`config.mk`:
```
export PLATFORM = ihp-sg13g2
export DESIGN_NAME = if_prefetch
export DESIGN_NICKNAME = d
export VERILOG_FILES = /design/src/rtl/if_prefetch.sv
export SDC_FILE = /design/constraint.sdc
export NUM_CORES = 1
export LEC_CHECK = 0
export BUFFER_PORTS_ARGS = -buffer_cell sg13g2_buf_4
export CORE_ASPECT_RATIO = 1.25
export CORE_UTILIZATION = 63
export DETAILED_ROUTE_END_ITERATION = 12
export HOLD_SLACK_MARGIN = 0.05
export PLACE_DENSITY = 0.94
export SLEW_MARGIN = 5
export SYNTH_ARGS = -nofsm -noshare
export SYNTH_HDL_FRONTEND = slang
export SYNTH_SLANG_ARGS = --single-unit
export TNS_END_PERCENT = 1
```
`constraint.sdc`:
```
create_clock -name clk -period 4.65 [get_ports clk]
set_clock_uncertainty 0.15 [all_clocks]
set_input_delay 0.2325 -clock clk [delete_from_list [all_inputs] [get_ports clk]]
set_output_delay 0.2325 -clock clk [all_outputs]
set_load 0.01 [all_outputs]
```
`src/rtl/if_prefetch.sv`:
```
`default_nettype none
// ============================================================================
// Module   : if_prefetch
// Function : Instruction fetch with a prefetch buffer, branch redirect and
//            squashing of an outstanding request.
// Revision : 1.0  initial release
// ============================================================================
module if_prefetch #(
    parameter int                DATA_W     = 32,
    parameter int                ADDR_W     = 10,
    parameter int                FIFO_DEPTH = 4,
    parameter logic [DATA_W-1:0] RESET_PC   = '0
) (
    input  logic                          clk,
    input  logic                          rst,
    input  logic                          freez,
    input  logic                          pause,
    input  logic                          br_taken,
    input  logic [DATA_W-1:0]             br_addr,
    output logic                          imem_req,
    output logic [ADDR_W-1:0]             imem_addr,
    input  logic                          imem_ack,
    input  logic [DATA_W-1:0]             imem_rdata,
    output logic [DATA_W-1:0]             pc_out,
    output logic [DATA_W-1:0]             instr_out,
    output logic                          instr_valid,
    output logic [$clog2(FIFO_DEPTH):0]   fifo_count
);

    localparam int               c_PTR_W      = $clog2(FIFO_DEPTH);
    localparam logic [c_PTR_W:0] c_FULL       = (c_PTR_W+1)'(FIFO_DEPTH);
    localparam logic [0:0]       c_ST_FETCH   = 1'b0;
    localparam logic [0:0]       c_ST_DISCARD = 1'b1;

    logic [0:0]         r_state;
    logic [DATA_W-1:0]  r_fetch_pc;
    logic [ADDR_W-1:0]  r_hold_addr;
    logic [c_PTR_W-1:0] r_wr_ptr;
    logic [c_PTR_W-1:0] r_rd_ptr;
    logic [c_PTR_W:0]   r_count;
    logic [DATA_W-1:0]  r_pc_mem    [FIFO_DEPTH];
    logic [DATA_W-1:0]  r_instr_mem [FIFO_DEPTH];

    logic               w_discard;
    logic               w_req;
    logic               w_ack;
    logic               w_push;
    logic               w_upd;
    logic               w_pop;
    logic [ADDR_W-1:0]  w_fetch_addr;

    // The request only rises while there is room, and the count cannot grow
    // without an ack, so req/addr stay stable until the ack arrives.
    assign w_discard    = (r_state == c_ST_DISCARD);
    assign w_fetch_addr = r_fetch_pc[ADDR_W+1:2];
    assign w_req        = ~rst & (w_discard | (r_count < c_FULL));
    assign w_ack        = imem_ack & w_req;
    assign w_push       = w_ack & ~w_discard & ~br_taken;
    assign w_upd        = ~freez & ~pause & ~br_taken;
    assign w_pop        = w_upd & (r_count != '0);

    assign imem_req     = w_req;
    assign imem_addr    = w_discard ? r_hold_addr : w_fetch_addr;
    assign fifo_count   = r_count;

    always_ff @(posedge clk or posedge rst) begin
        if (rst) begin
            r_state     <= c_ST_FETCH;
            r_fetch_pc  <= RESET_PC;
            r_hold_addr <= '0;
        end else begin
            if (br_taken) begin
                r_fetch_pc <= br_addr;
            end else if (w_push) begin
                r_fetch_pc <= r_fetch_pc + DATA_W'(4);
            end

            // A redirect that catches a request in flight must keep driving
            // the old address until the memory answers, then drop that data.
            if (w_discard) begin
                if (imem_ack) begin
                    r_state <= c_ST_FETCH;
                end
            end else if (br_taken && w_req && !imem_ack) begin
                r_state     <= c_ST_DISCARD;
                r_hold_addr <= w_fetch_addr;
            end
        end
    end

    always_ff @(posedge clk or posedge rst) begin
        if (rst) begin
            r_wr_ptr <= '0;
            r_rd_ptr <= '0;
            r_count  <= '0;
        end else if (br_taken) begin
            r_wr_ptr <= '0;
            r_rd_ptr <= '0;
            r_count  <= '0;
        end else begin
            if (w_push) begin
                r_wr_ptr <= r_wr_ptr + c_PTR_W'(1);
            end
            if (w_pop) begin
                r_rd_ptr <= r_rd_ptr + c_PTR_W'(1);
            end
            if (w_push && !w_pop) begin
                r_count <= r_count + (c_PTR_W+1)'(1);
            end else if (w_pop && !w_push) begin
                r_count <= r_count - (c_PTR_W+1)'(1);
            end
        end
    end

    always_ff @(posedge clk) begin
        if (w_push) begin
            r_pc_mem[r_wr_ptr]    <= r_fetch_pc;
            r_instr_mem[r_wr_ptr] <= imem_rdata;
        end
    end

    always_ff @(posedge clk or posedge rst) begin
        if (rst) begin
            pc_out      <= '0;
            instr_out   <= '0;
            instr_valid <= 1'b0;
        end else if (br_taken) begin
            instr_out   <= '0;
            instr_valid <= 1'b0;
        end else if (w_upd) begin
            if (w_pop) begin
                pc_out      <= r_pc_mem[r_rd_ptr] + DATA_W'(4);
                instr_out   <= r_instr_mem[r_rd_ptr];
                instr_valid <= 1'b1;
            end else begin
                instr_out   <= '0;
                instr_valid <= 1'b0;
            end
        end
    end

endmodule
`default_nettype wire

```
==> metrics.txt, run 1 <==
Peak Freq=0.358 GHz; Clock transition at path regs=0.03 ns; first-pass GRT wire length=90600 um; Setup violations, final=0; Die Wd=232 um; fraction of layout cells with a size suffix above 1=0.116; worst path bufs/invs=3; First DRT Iteration DRCs=738; CP Data Required Time=4.69 ns; Crit path max-delay family=buffers and inverters; Avg WL per Cell=33.0 um; Slew HR=0.700; maximum VDD drop=2.50 mV; die area=65300 um^2; run status=finished, final reports clean; min-delay worst type=input port to flip-flop; total power draw=9.06 mW; Hold Vio Cnt, Final=0; largest net degree at the start of global routing=9; Antenna diodes=0; vias per cell=6.36; dpl hpwl=41600 um; most frequent cells in the layout=dfrbpq_1 (371), mux2_1 (258), tiehi (256); crit path kind=flip-flop to flip-flop; GRT Overall Usage=0.118; distinct cell type count after synthesis=33; CTS Buffer Depth=3; Tcrit/Tclk final=0.601; Finished Layout Cells=1809; crit path cell chain=buf_1, buf_2, buf_1, mux4_1, nand4_1, or4_1, nor3_1, xnor2_1, a21oi_1; port bufs=about 150; Crit path top cell by count=buf_1; I/O Pins=approximately 150; grt total ovfl=0; CTS-repair resized insts=0; nets=about 1900; initial core utilization=0.642; Sink Count=371; area delta synth->final=24.5%; max-slew violations=0; YS warnings=1; Worst Slack Setup Final=1.86 ns; unrepaired setup endpoints after global routing=false; Antenna Nets Post-Route=0; Die H=281 um; pins over their fanout limit=0; max cap viols=0; fillcell total=between 1000 and 1500; Syn Area/Cell=24.3 um^2; WL final=59700 um; num rows=64; Finished Cell Area=between 30000 and 40000 um^2; Critical Path Slowest Stage Cell=buf_1; DRC viols=0; Critical Path End Type=flip-flop; Area after DPL=34500 um^2; n_taps=0; worst-path maximum fanout=8; H-tree level count=3; core area=between 40000 and 50000 um^2; first-pass detailed-route iteration total=5; flops & latches, synth=~370; Syn Std Cell Area=30600 um^2; Max stage delay on crit path=0.40 ns; sequential fraction of the synthesis area=0.594; cell area power density=about 240 nW/um^2; Vias=11500; CP Launch Type=flip-flop; Lkg Pwr=946 nW; final setup TNS=0 ns; commonest non-fill, non-tap cell in the layout=dfrbpq_1; vias in the first global route=11900; clk root buf=buf_8; cts bufs inserted=56; CP arrival=2.84 ns; initial antenna violation count=0; Most used DFF post-synth=dfrbpq_1; Place WS=roughly 1.9 ns; crit path time final=2.79 ns; Worst Tran Pin Value=0.752 ns; worst-skew pair later-pin latency=0.33 ns; gpl congestion=slightly above 0.5; Mapped Cells=1261; Placed Instances=roughly 1700; CTS tree=built
-- Yosys cell counts (31+ instances only) --
| cell | number | area share |
|---|---|---|
| xor2_1 | 32 | 0.015 |
| a22oi_1 | 34 | 0.012 |
| mux4_1 | 64 | 0.080 |
| buf_2 | 34 | 0.010 |
| inv_1 | 44 | 0.0078 |
| nand2_1 | 69 | 0.016 |
| dfrbpq_1 | 371 | 0.59 |
| mux2_1 | 258 | 0.15 |
| nand3_1 | 31 | 0.0092 |
| buf_1 | 71 | 0.017 |
| a21oi_1 | 33 | 0.0098 |
| nor2_1 | 53 | 0.013 |
| o21ai_1 | 52 | 0.015 |
-- registers in the layout (all words and copies together) (netlist names) --
name,count
fifo_count,3
r_rd_ptr,2
r_hold_addr,10
r_wr_ptr,2
r_fetch_pc,32
r_pc_mem,128
pc_out,32
instr_valid,1
r_state,1
r_instr_mem,128
instr_out,32
-- where the power goes --
group	switching, mW	internal (mW)	total, mW
combinational	0.480	0.667	1.15
clock	0.905	1.66	2.57
sequential	0.251	5.09	5.34
total	1.64	7.43	9.06
-- path summary, 6_finish.rpt --
kind	start	end	slack, ns	cells after the start
hold / removal	br_taken	r_wr_ptr[0]	0.09	3
setup / recovery	r_rd_ptr[0]	pc_out[31]	1.86	9
setup reg to reg	r_rd_ptr[0]	pc_out[31]	1.86	9
min in group asynchronous	rst	r_hold_addr[0]	0.44	3
hold reg to reg	r_pc_mem[1][26]	r_pc_mem[1][26]	0.14	2
max in group asynchronous	rst	pc_out[13]	2.54	8
-- repair_timing --
item	4_1_cts	5_1_grt
hold buffers	69	0
setup buffers	0	0
hold endpoints to repair	164	0
endpoints found under the setup margin	0	0
-- kinds of logic after synthesis --
logic type | count (synthesis) | share of synthesized area
AOI/OAI and AO/OA | 126 | 0.0402
xor gates and xnor gates | 56 | 0.0266
buffers and inverters | 155 | 0.0405
DFF | 371 | 0.594
muxes | 322 | 0.233
other | 1 | 0.000237
and+or+nand+nor | 230 | 0.0654
-- stage by stage --
stage	util	hold WS (ns)
3_3_place_gp	0.725	0.123
4_1_cts	0.800	0.0754
6_report	0.800	0.0926
2_1_floorplan	-	0.112
5_1_grt	0.800	0.0832
3_5_place_dp	0.725	0.131
-- worst reg2reg max path: cells and delay by family, from the launching register on --
family | cells | stage delay, ns
compound gates | 1 | 0.07
mux | 1 | 0.33
xor+xnor | 1 | 0.13
buf+inv | 3 | 1.06
simple gates | 3 | 0.58
flops | 1 | 0.34
-- metal layers --
layer / wire length (um) / GRT usage
Metal2: 34300 / 0.326
Metal5: 0 / 0
Metal3: 23000 / 0.161
Metal4: 2350 / 0.00409
-- final cells by class --
class	instances	area, um^2	area share
multi-input combinational	734	11200	0.293
timing repair buffer	346	4210	0.111
clock buffer	58	2430	0.0639
sequential	371	18200	0.477
tie	256	1860	0.0488
inverter	44	240	0.00629
No activity file was read; power rests on OpenSTA's default activity.
==> run 2: changes to the inputs <==
--- a/config.mk
+++ b/config.mk
@@ -7,10 +7,10 @@
 export LEC_CHECK = 0
 export BUFFER_PORTS_ARGS = -buffer_cell sg13g2_buf_4
 export CORE_ASPECT_RATIO = 1.25
-export CORE_UTILIZATION = 63
+export CORE_UTILIZATION = 59
 export DETAILED_ROUTE_END_ITERATION = 12
 export HOLD_SLACK_MARGIN = 0.05
-export PLACE_DENSITY = 0.94
+export PLACE_DENSITY = 0.89
 export SLEW_MARGIN = 5
 export SYNTH_ARGS = -nofsm -noshare
 export SYNTH_HDL_FRONTEND = slang
==> constraint.sdc (replaced) <==
create_clock -name clk -period 2.7 [get_ports clk]
set_clock_uncertainty 0.15 [all_clocks]
set_input_delay 0.135 -clock clk [delete_from_list [all_inputs] [get_ports clk]]
set_output_delay 0.135 -clock clk [all_outputs]
set_load 0.01 [all_outputs]
==> run 2 against run 1 <==
Effect of this change:
- critical path depth up 1
- worst hold slack worse by 0.019 ns
- sequential power up 72%
- first-iteration DRC count down 11%
- critical endpoint is now r_instr_mem[2][20]
==> metrics.txt, run 2 (synthesis gave the netlist of run 1 again) <==
sw frac=0.176; footprint of the multi-input gates=11200 um^2; core area=50700 um^2; Critical Path End Type=flip-flop; CTS Buffer Depth=3; Max stage delay on crit path=around 0.38 ns; Vias=11200; grt total ovfl=0; CTS-repair resized insts=0; Tcrit/Tclk final=0.799; reg2reg end=instr_out[17]; GRT Overall Usage=0.111; Metal2 Wirelength=34200 um; vias in the first global route=11900; reg2reg path depth=6; Sink Count=around 370; Setup crit end=r_instr_mem[2][20]; worst path bufs/invs=4; min-delay worst type=input port to async pin; P_sw=2.74 mW; num rows=66; most frequent cells in the layout=dfrbpq_1 (371), mux2_1 (258), tiehi (256); cell area power density=a little over 400 nW/um^2; Comb pwr share=0.124; cts bufs inserted=56; Reg2Reg Setup Slack=0.57 ns; Clock transition at path regs=0.03 ns; CP arrival=2.20 ns; Die H=290 um; r2r startpoint=r_rd_ptr[0]; CP Data Required Time=2.74 ns; fraction of layout cells with a size suffix above 1=0.122; Area after DPL=roughly 35000 um^2; port bufs=148; unrepaired setup endpoints after global routing=false; crit path cell chain=dlygate4sd3_1, buf_4, nor2b_1, and2_1, nor2b_1, nand2_1, nor2_1, buf_2, buf_2, mux2_1; WL Metal3=22800 um; CTS tree=built; commonest non-fill, non-tap cell in the layout=dfrbpq_1; first-pass detailed-route iteration total=4; crit path kind=input port to flip-flop; Metal4 wire length=1270 um; worst-skew pair later-pin latency=0.32 ns; share of power burned in registers=0.592; Antenna diodes=0; fillcell total=1774; CP Depth=10; nets=1893; Crit path max-delay family=buffers and inverters; DRC viols=0; total power draw=approximately 16 mW; Peak Freq=0.463 GHz; Worst Tran Pin Value=0.683 ns; Setup violations, final=0; Finished Cell Area=38200 um^2; Worst Slack Setup Final=roughly 0.54 ns; die area=69100 um^2; H-tree level count=3; max-slew violations=0; Critical Path Slowest Stage Cell=nor2_1; WL final=58200 um; gpl congestion=0.510; area delta synth->final=25.0%; I/O Pins=between 100 and 150; Top Layer Used=Metal4; First DRT Iteration DRCs=655; vias per cell=roughly 6.2; clk root buf=buf_8; CP Launch Type=input port; Slew HR=0.728; max cap viols=0; first-pass GRT wire length=89700 um; worst-path maximum fanout=8; dpl hpwl=approximately 43000 um; n_taps=0; largest net degree at the start of global routing=9; initial antenna violation count=0; Place WS=slightly below 0.6 ns; initial core utilization=0.604; run status=finished, final reports clean; Antenna Nets Post-Route=0; pins over their fanout limit=0; Largest regs=r_instr_mem: 128 flops, r_pc_mem: 128 flops; worst setup path start=imem_ack; maximum VDD drop=5.21 mV; Die Wd=239 um; Hold Vio Cnt, Final=0; final setup TNS=0 ns; crit path time final=approximately 2.2 ns; Clk pwr share=0.283; Lkg Pwr=1110 nW; Avg WL per Cell=31.9 um; Pint=between 10 and 15 mW; register area=around 18000 um^2
==> run 2: cell count changes in the layout (fill, tap and decap cells not counted) <==
cell / change
buf_2: +13
buf_8: +1
==> run 2: final cells by class <==
type / count / share of cell area
flip-flops and latches: 371 / 0.475
inverters: 44 / 0.00627
clock buffers: 58 / 0.0637
tie cells: 256 / 0.0486
repair buffers: 360 / 0.114
multi-input cells: 734 / 0.292
==> run 2: layer usage <==
layer | track usage | vias to the layer above
Metal2 | 0.304 | 5290
Metal1 | - | 5731
Metal5 | 0 | -
Metal3 | 0.154 | 194
Metal4 | 0.00233 | 0
==> run 2: repair_timing <==
item | CTS | global route
hold buffers | 69 | 0
hold endpoints to repair | 164 | 0
setup buffers | 0 | 0
==> run 2: power by group through the flow <==
stage | Sequential [mW] | Combinational, mW | Clock [mW]
4_1_cts | 9.20 | 1.92 | 4.41
3_3_place_gp | 9.21 | 1.78 | 0
3_5_place_dp | 9.24 | 1.83 | 0
5_1_grt | 9.27 | 2.10 | 4.61
6_report | 9.20 | 1.93 | 4.40
2_1_floorplan | 9.12 | 1.17 | 0
==> run 2: worst min-delay path by stage <==
stage                      endpoint  slack [ns]
floorplan                   r_state        0.04
global placement    r_pc_mem[1][21]        0.12
detailed placement          r_state        0.13
CTS                   r_fetch_pc[3]        0.07
global route          r_fetch_pc[3]        0.07
finish                r_fetch_pc[3]        0.07
==> run 2: per-stage QoR <==
stage                     hold slack, ns   util  std cells
after floorplan                   0.0409      -       1516
after global placement             0.123  0.684       1696
after detailed placement           0.125  0.684       1696
after CTS                         0.0739  0.755       1823
after global routing              0.0727  0.755       1823
final                             0.0732  0.755       1823
==> run 3: changes to the inputs <==
--- a/config.mk
+++ b/config.mk
@@ -5,6 +5,7 @@
 export SDC_FILE = /design/constraint.sdc
 export NUM_CORES = 1
 export LEC_CHECK = 0
+export ABC_AREA = 1
 export BUFFER_PORTS_ARGS = -buffer_cell sg13g2_buf_4
 export CORE_ASPECT_RATIO = 1.25
 export CORE_UTILIZATION = 59
==> constraint.sdc (replaced) <==
create_clock -name clk -period 2 [get_ports clk]
set_clock_uncertainty 0.15 [all_clocks]
set_input_delay 0.1 -clock clk [delete_from_list [all_inputs] [get_ports clk]]
set_output_delay 0.1 -clock clk [all_outputs]
set_load 0.01 [all_outputs]
==> run 3 against run 2 <==
Effect of this change:
- the run now ends with negative setup slack unresolved
- wire length grew 17%
- via count increased by 44%
- register-to-register slack lost 1.1 ns
- final cell count is 48% higher
- largest cell class unchanged
- highest routed layer is now Metal5
==> metrics.txt, run 3 <==
Peak Freq=0.397 GHz; worst hold path stage count=5; Placed Instances=2558; run status=finished, violations left; largest cells by area after synthesis=dfrbpq_1 (58%), o21ai_1 (13%), nand2_1 (8.9%); Worst Tran Pin Value=around 0.35 ns; port bufs=148; most frequent cells in the layout=o21ai_1 (455), nand2_1 (380), dfrbpq_1 (368); Lkg Pwr=about 1100 nW; Most used DFF post-synth=dfrbpq_1; First DRT Iteration DRCs=1297; CP arrival=roughly 2.6 ns; Synth top area share=0.579; Top Layer Used=Metal5; CP Launch Type=flip-flop; Metal2 Wirelength=37000 um; YS warnings=1; num rows=67; crit path cell chain=nand2_2, inv_2, nand2_2, nor2_2, nand2_2, nor2_2, nand2_2, nor2_2, nand2_2, nor2_2, nand2_2, nor2_2, nand2_2, nor2b_2, nand3_1, nand2b_2, nor3_2, nand3_1, buf_1, nand2b_2, o21ai_1, nand3_1, nand2_1; sequential fraction of the synthesis area=0.579; Critical Path Slowest Stage Cell=dfrbpq_2; Post-synth top cells=o21ai_1 (455), nand2_1 (383), dfrbpq_1 (371); gpl congestion=0.524; Sink Count=371; Mapped Cells=about 2000; initial core utilization=0.602; Area after DPL=between 30000 and 40000 um^2; CP Data Required Time=between 2 and 2.5 ns; commonest non-fill, non-tap cell in the layout=o21ai_1; WL final=between 60000 and 70000 um; total power draw=between 20 and 25 mW; max cap viols=0; Setup violations, final=26; WL Metal3=between 20000 and 30000 um; Die H=293 um; dpl hpwl=49700 um; fraction of layout cells with a size suffix above 1=0.116; die area=70700 um^2; most common cell in the netlist=o21ai_1; clk root buf=buf_8; Clock transition at path regs=0.03 ns; Avg WL per Cell=25.4 um; vias in the first global route=15400; maximum VDD drop=20.4 mV; Antenna diodes=0; Antenna Nets Post-Route=0; largest net degree at the start of global routing=9; footprint of the multi-input gates=10800 um^2; DRC viols=0; nets=2762; crit path time final=2.52 ns; CTS Buffer Depth=3; reg2reg path depth=23; first-pass detailed-route iteration total=5; r2r startpoint=r_fetch_pc[3]; cts bufs inserted=56; max-slew violations=0; fillcell total=about 1900; crit path kind=flip-flop to flip-flop; I/O Pins=149; Die Wd=241 um; worst-skew pair later-pin latency=approximately 0.32 ns; Hold EP=pc_out[28]; cell taking the most area after synthesis=dfrbpq_1; H-tree level count=3; worst path bufs/invs=2; initial antenna violation count=0; distinct cell type count after synthesis=35; Max stage delay on crit path=0.19 ns; pins over their fanout limit=0; n_taps=0; violated checks=negative setup slack; GRT Overall Usage=0.125; Vias=16100; unrepaired setup endpoints after global routing=true; final setup TNS=-7.47 ns; grt total ovfl=0; cell area power density=577 nW/um^2; Finished Layout Cells=roughly 2700; Reg2Reg Setup Slack=-0.52 ns; hold_sp=freez; Syn Area/Cell=15.9 um^2; Largest regs=r_instr_mem: 128 flops, r_pc_mem: 128 flops; Hold Vio Cnt, Final=0; Crit path top cell by count=nand2_2; Metal4 wire length=roughly 5400 um; area delta synth->final=29.1%; Critical Path End Type=flip-flop; flops & latches, synth=371; Crit path max-delay family=simple AND/OR/NAND/NOR gates; Finished Cell Area=40500 um^2; register area=approximately 18000 um^2; min-delay worst type=input port to flip-flop; Syn Std Cell Area=31400 um^2; Worst Slack Setup Final=-0.517 ns; vias per cell=5.98; worst-path maximum fanout=3; CTS tree=built; first-pass GRT wire length=106000 um; reg2reg end=r_fetch_pc[29]; core area=52200 um^2; Tcrit/Tclk final=1.26; Slew HR=0.861
-- run 3: logic make-up after synthesis --
kind of cell	count (synthesis)	share of synthesized area
AO/OA/AOI/OAI	634	0.185
AND/OR/NAND/NOR	566	0.141
flip-flops	371	0.579
buffers and inverters	363	0.0768
XOR/XNOR	29	0.0134
multiplexers	7	0.00405
other	1	0.000231
-- run 3: cell type report --
class | count | share of cell area
Sequential cell | 371 | 0.449
Clock buffer | 58 | 0.0601
Tie cell | 256 | 0.0459
Timing Repair Buffer | 544 | 0.146
Inverter | 227 | 0.0314
Multi-Input combinational cell | 1236 | 0.267
-- run 3: worst max-delay path by stage --
stage	slack [ns]	cells past startpoint	to	startpoint
global route	-0.70	23	r_fetch_pc[29]	r_fetch_pc[3]
detailed placement	-0.47	16	pc_out[28]	r_rd_ptr[0]
global placement	-0.35	17	pc_out[29]	r_rd_ptr[0]
finish	-0.52	23	r_fetch_pc[29]	r_fetch_pc[3]
floorplan	-0.39	19	pc_out[30]	r_rd_ptr[0]
CTS	-0.46	19	pc_out[29]	r_rd_ptr[0]
-- run 3: tightest hold or removal path, stage by stage --
cell     delay, ns
buf_4         0.08
nor4_1        0.05
buf_1         0.14
nand3_1       0.08
nand2_1       0.05
-- run 3: report_power, final --
group	internal [mW]	switching, mW	total (mW)
sequential	12.8	0.821	13.6
clock	3.87	2.11	5.98
combinational	1.69	2.08	3.77
-- run 3: repair_timing --
| action | 4_1_cts | 5_1_grt |
|---|---|---|
| setup endpoints to repair | 38 | 64 |
| hold endpoints to repair | 174 | 0 |
| pin swaps | 1 | 1 |
| cloned | 0 | 0 |
| gates resized for setup | 19 | 21 |
| hold buffers | 73 | 0 |
| setup buffers | 1 | 2 |
-- run 3: through the flow --
| stage | hold WS, ns | utilization | setup slack [ns] |
|---|---|---|---|
| finish | 0.0715 | 0.777 | -0.517 |
| global route | 0.0665 | 0.777 | -0.702 |
| CTS | 0.0574 | 0.775 | -0.457 |
| detailed placement | 0.120 | 0.705 | -0.468 |
| global placement | 0.107 | 0.705 | -0.354 |
| floorplan | 0.0238 | - | -0.390 |
-- run 3: metal layers --
layer | global-route usage | up-vias
Metal1 | - | 7932
Metal2 | 0.343 | 7380
Metal3 | 0.169 | 784
Metal4 | 0.00746 | 6
Metal5 | 0 | -
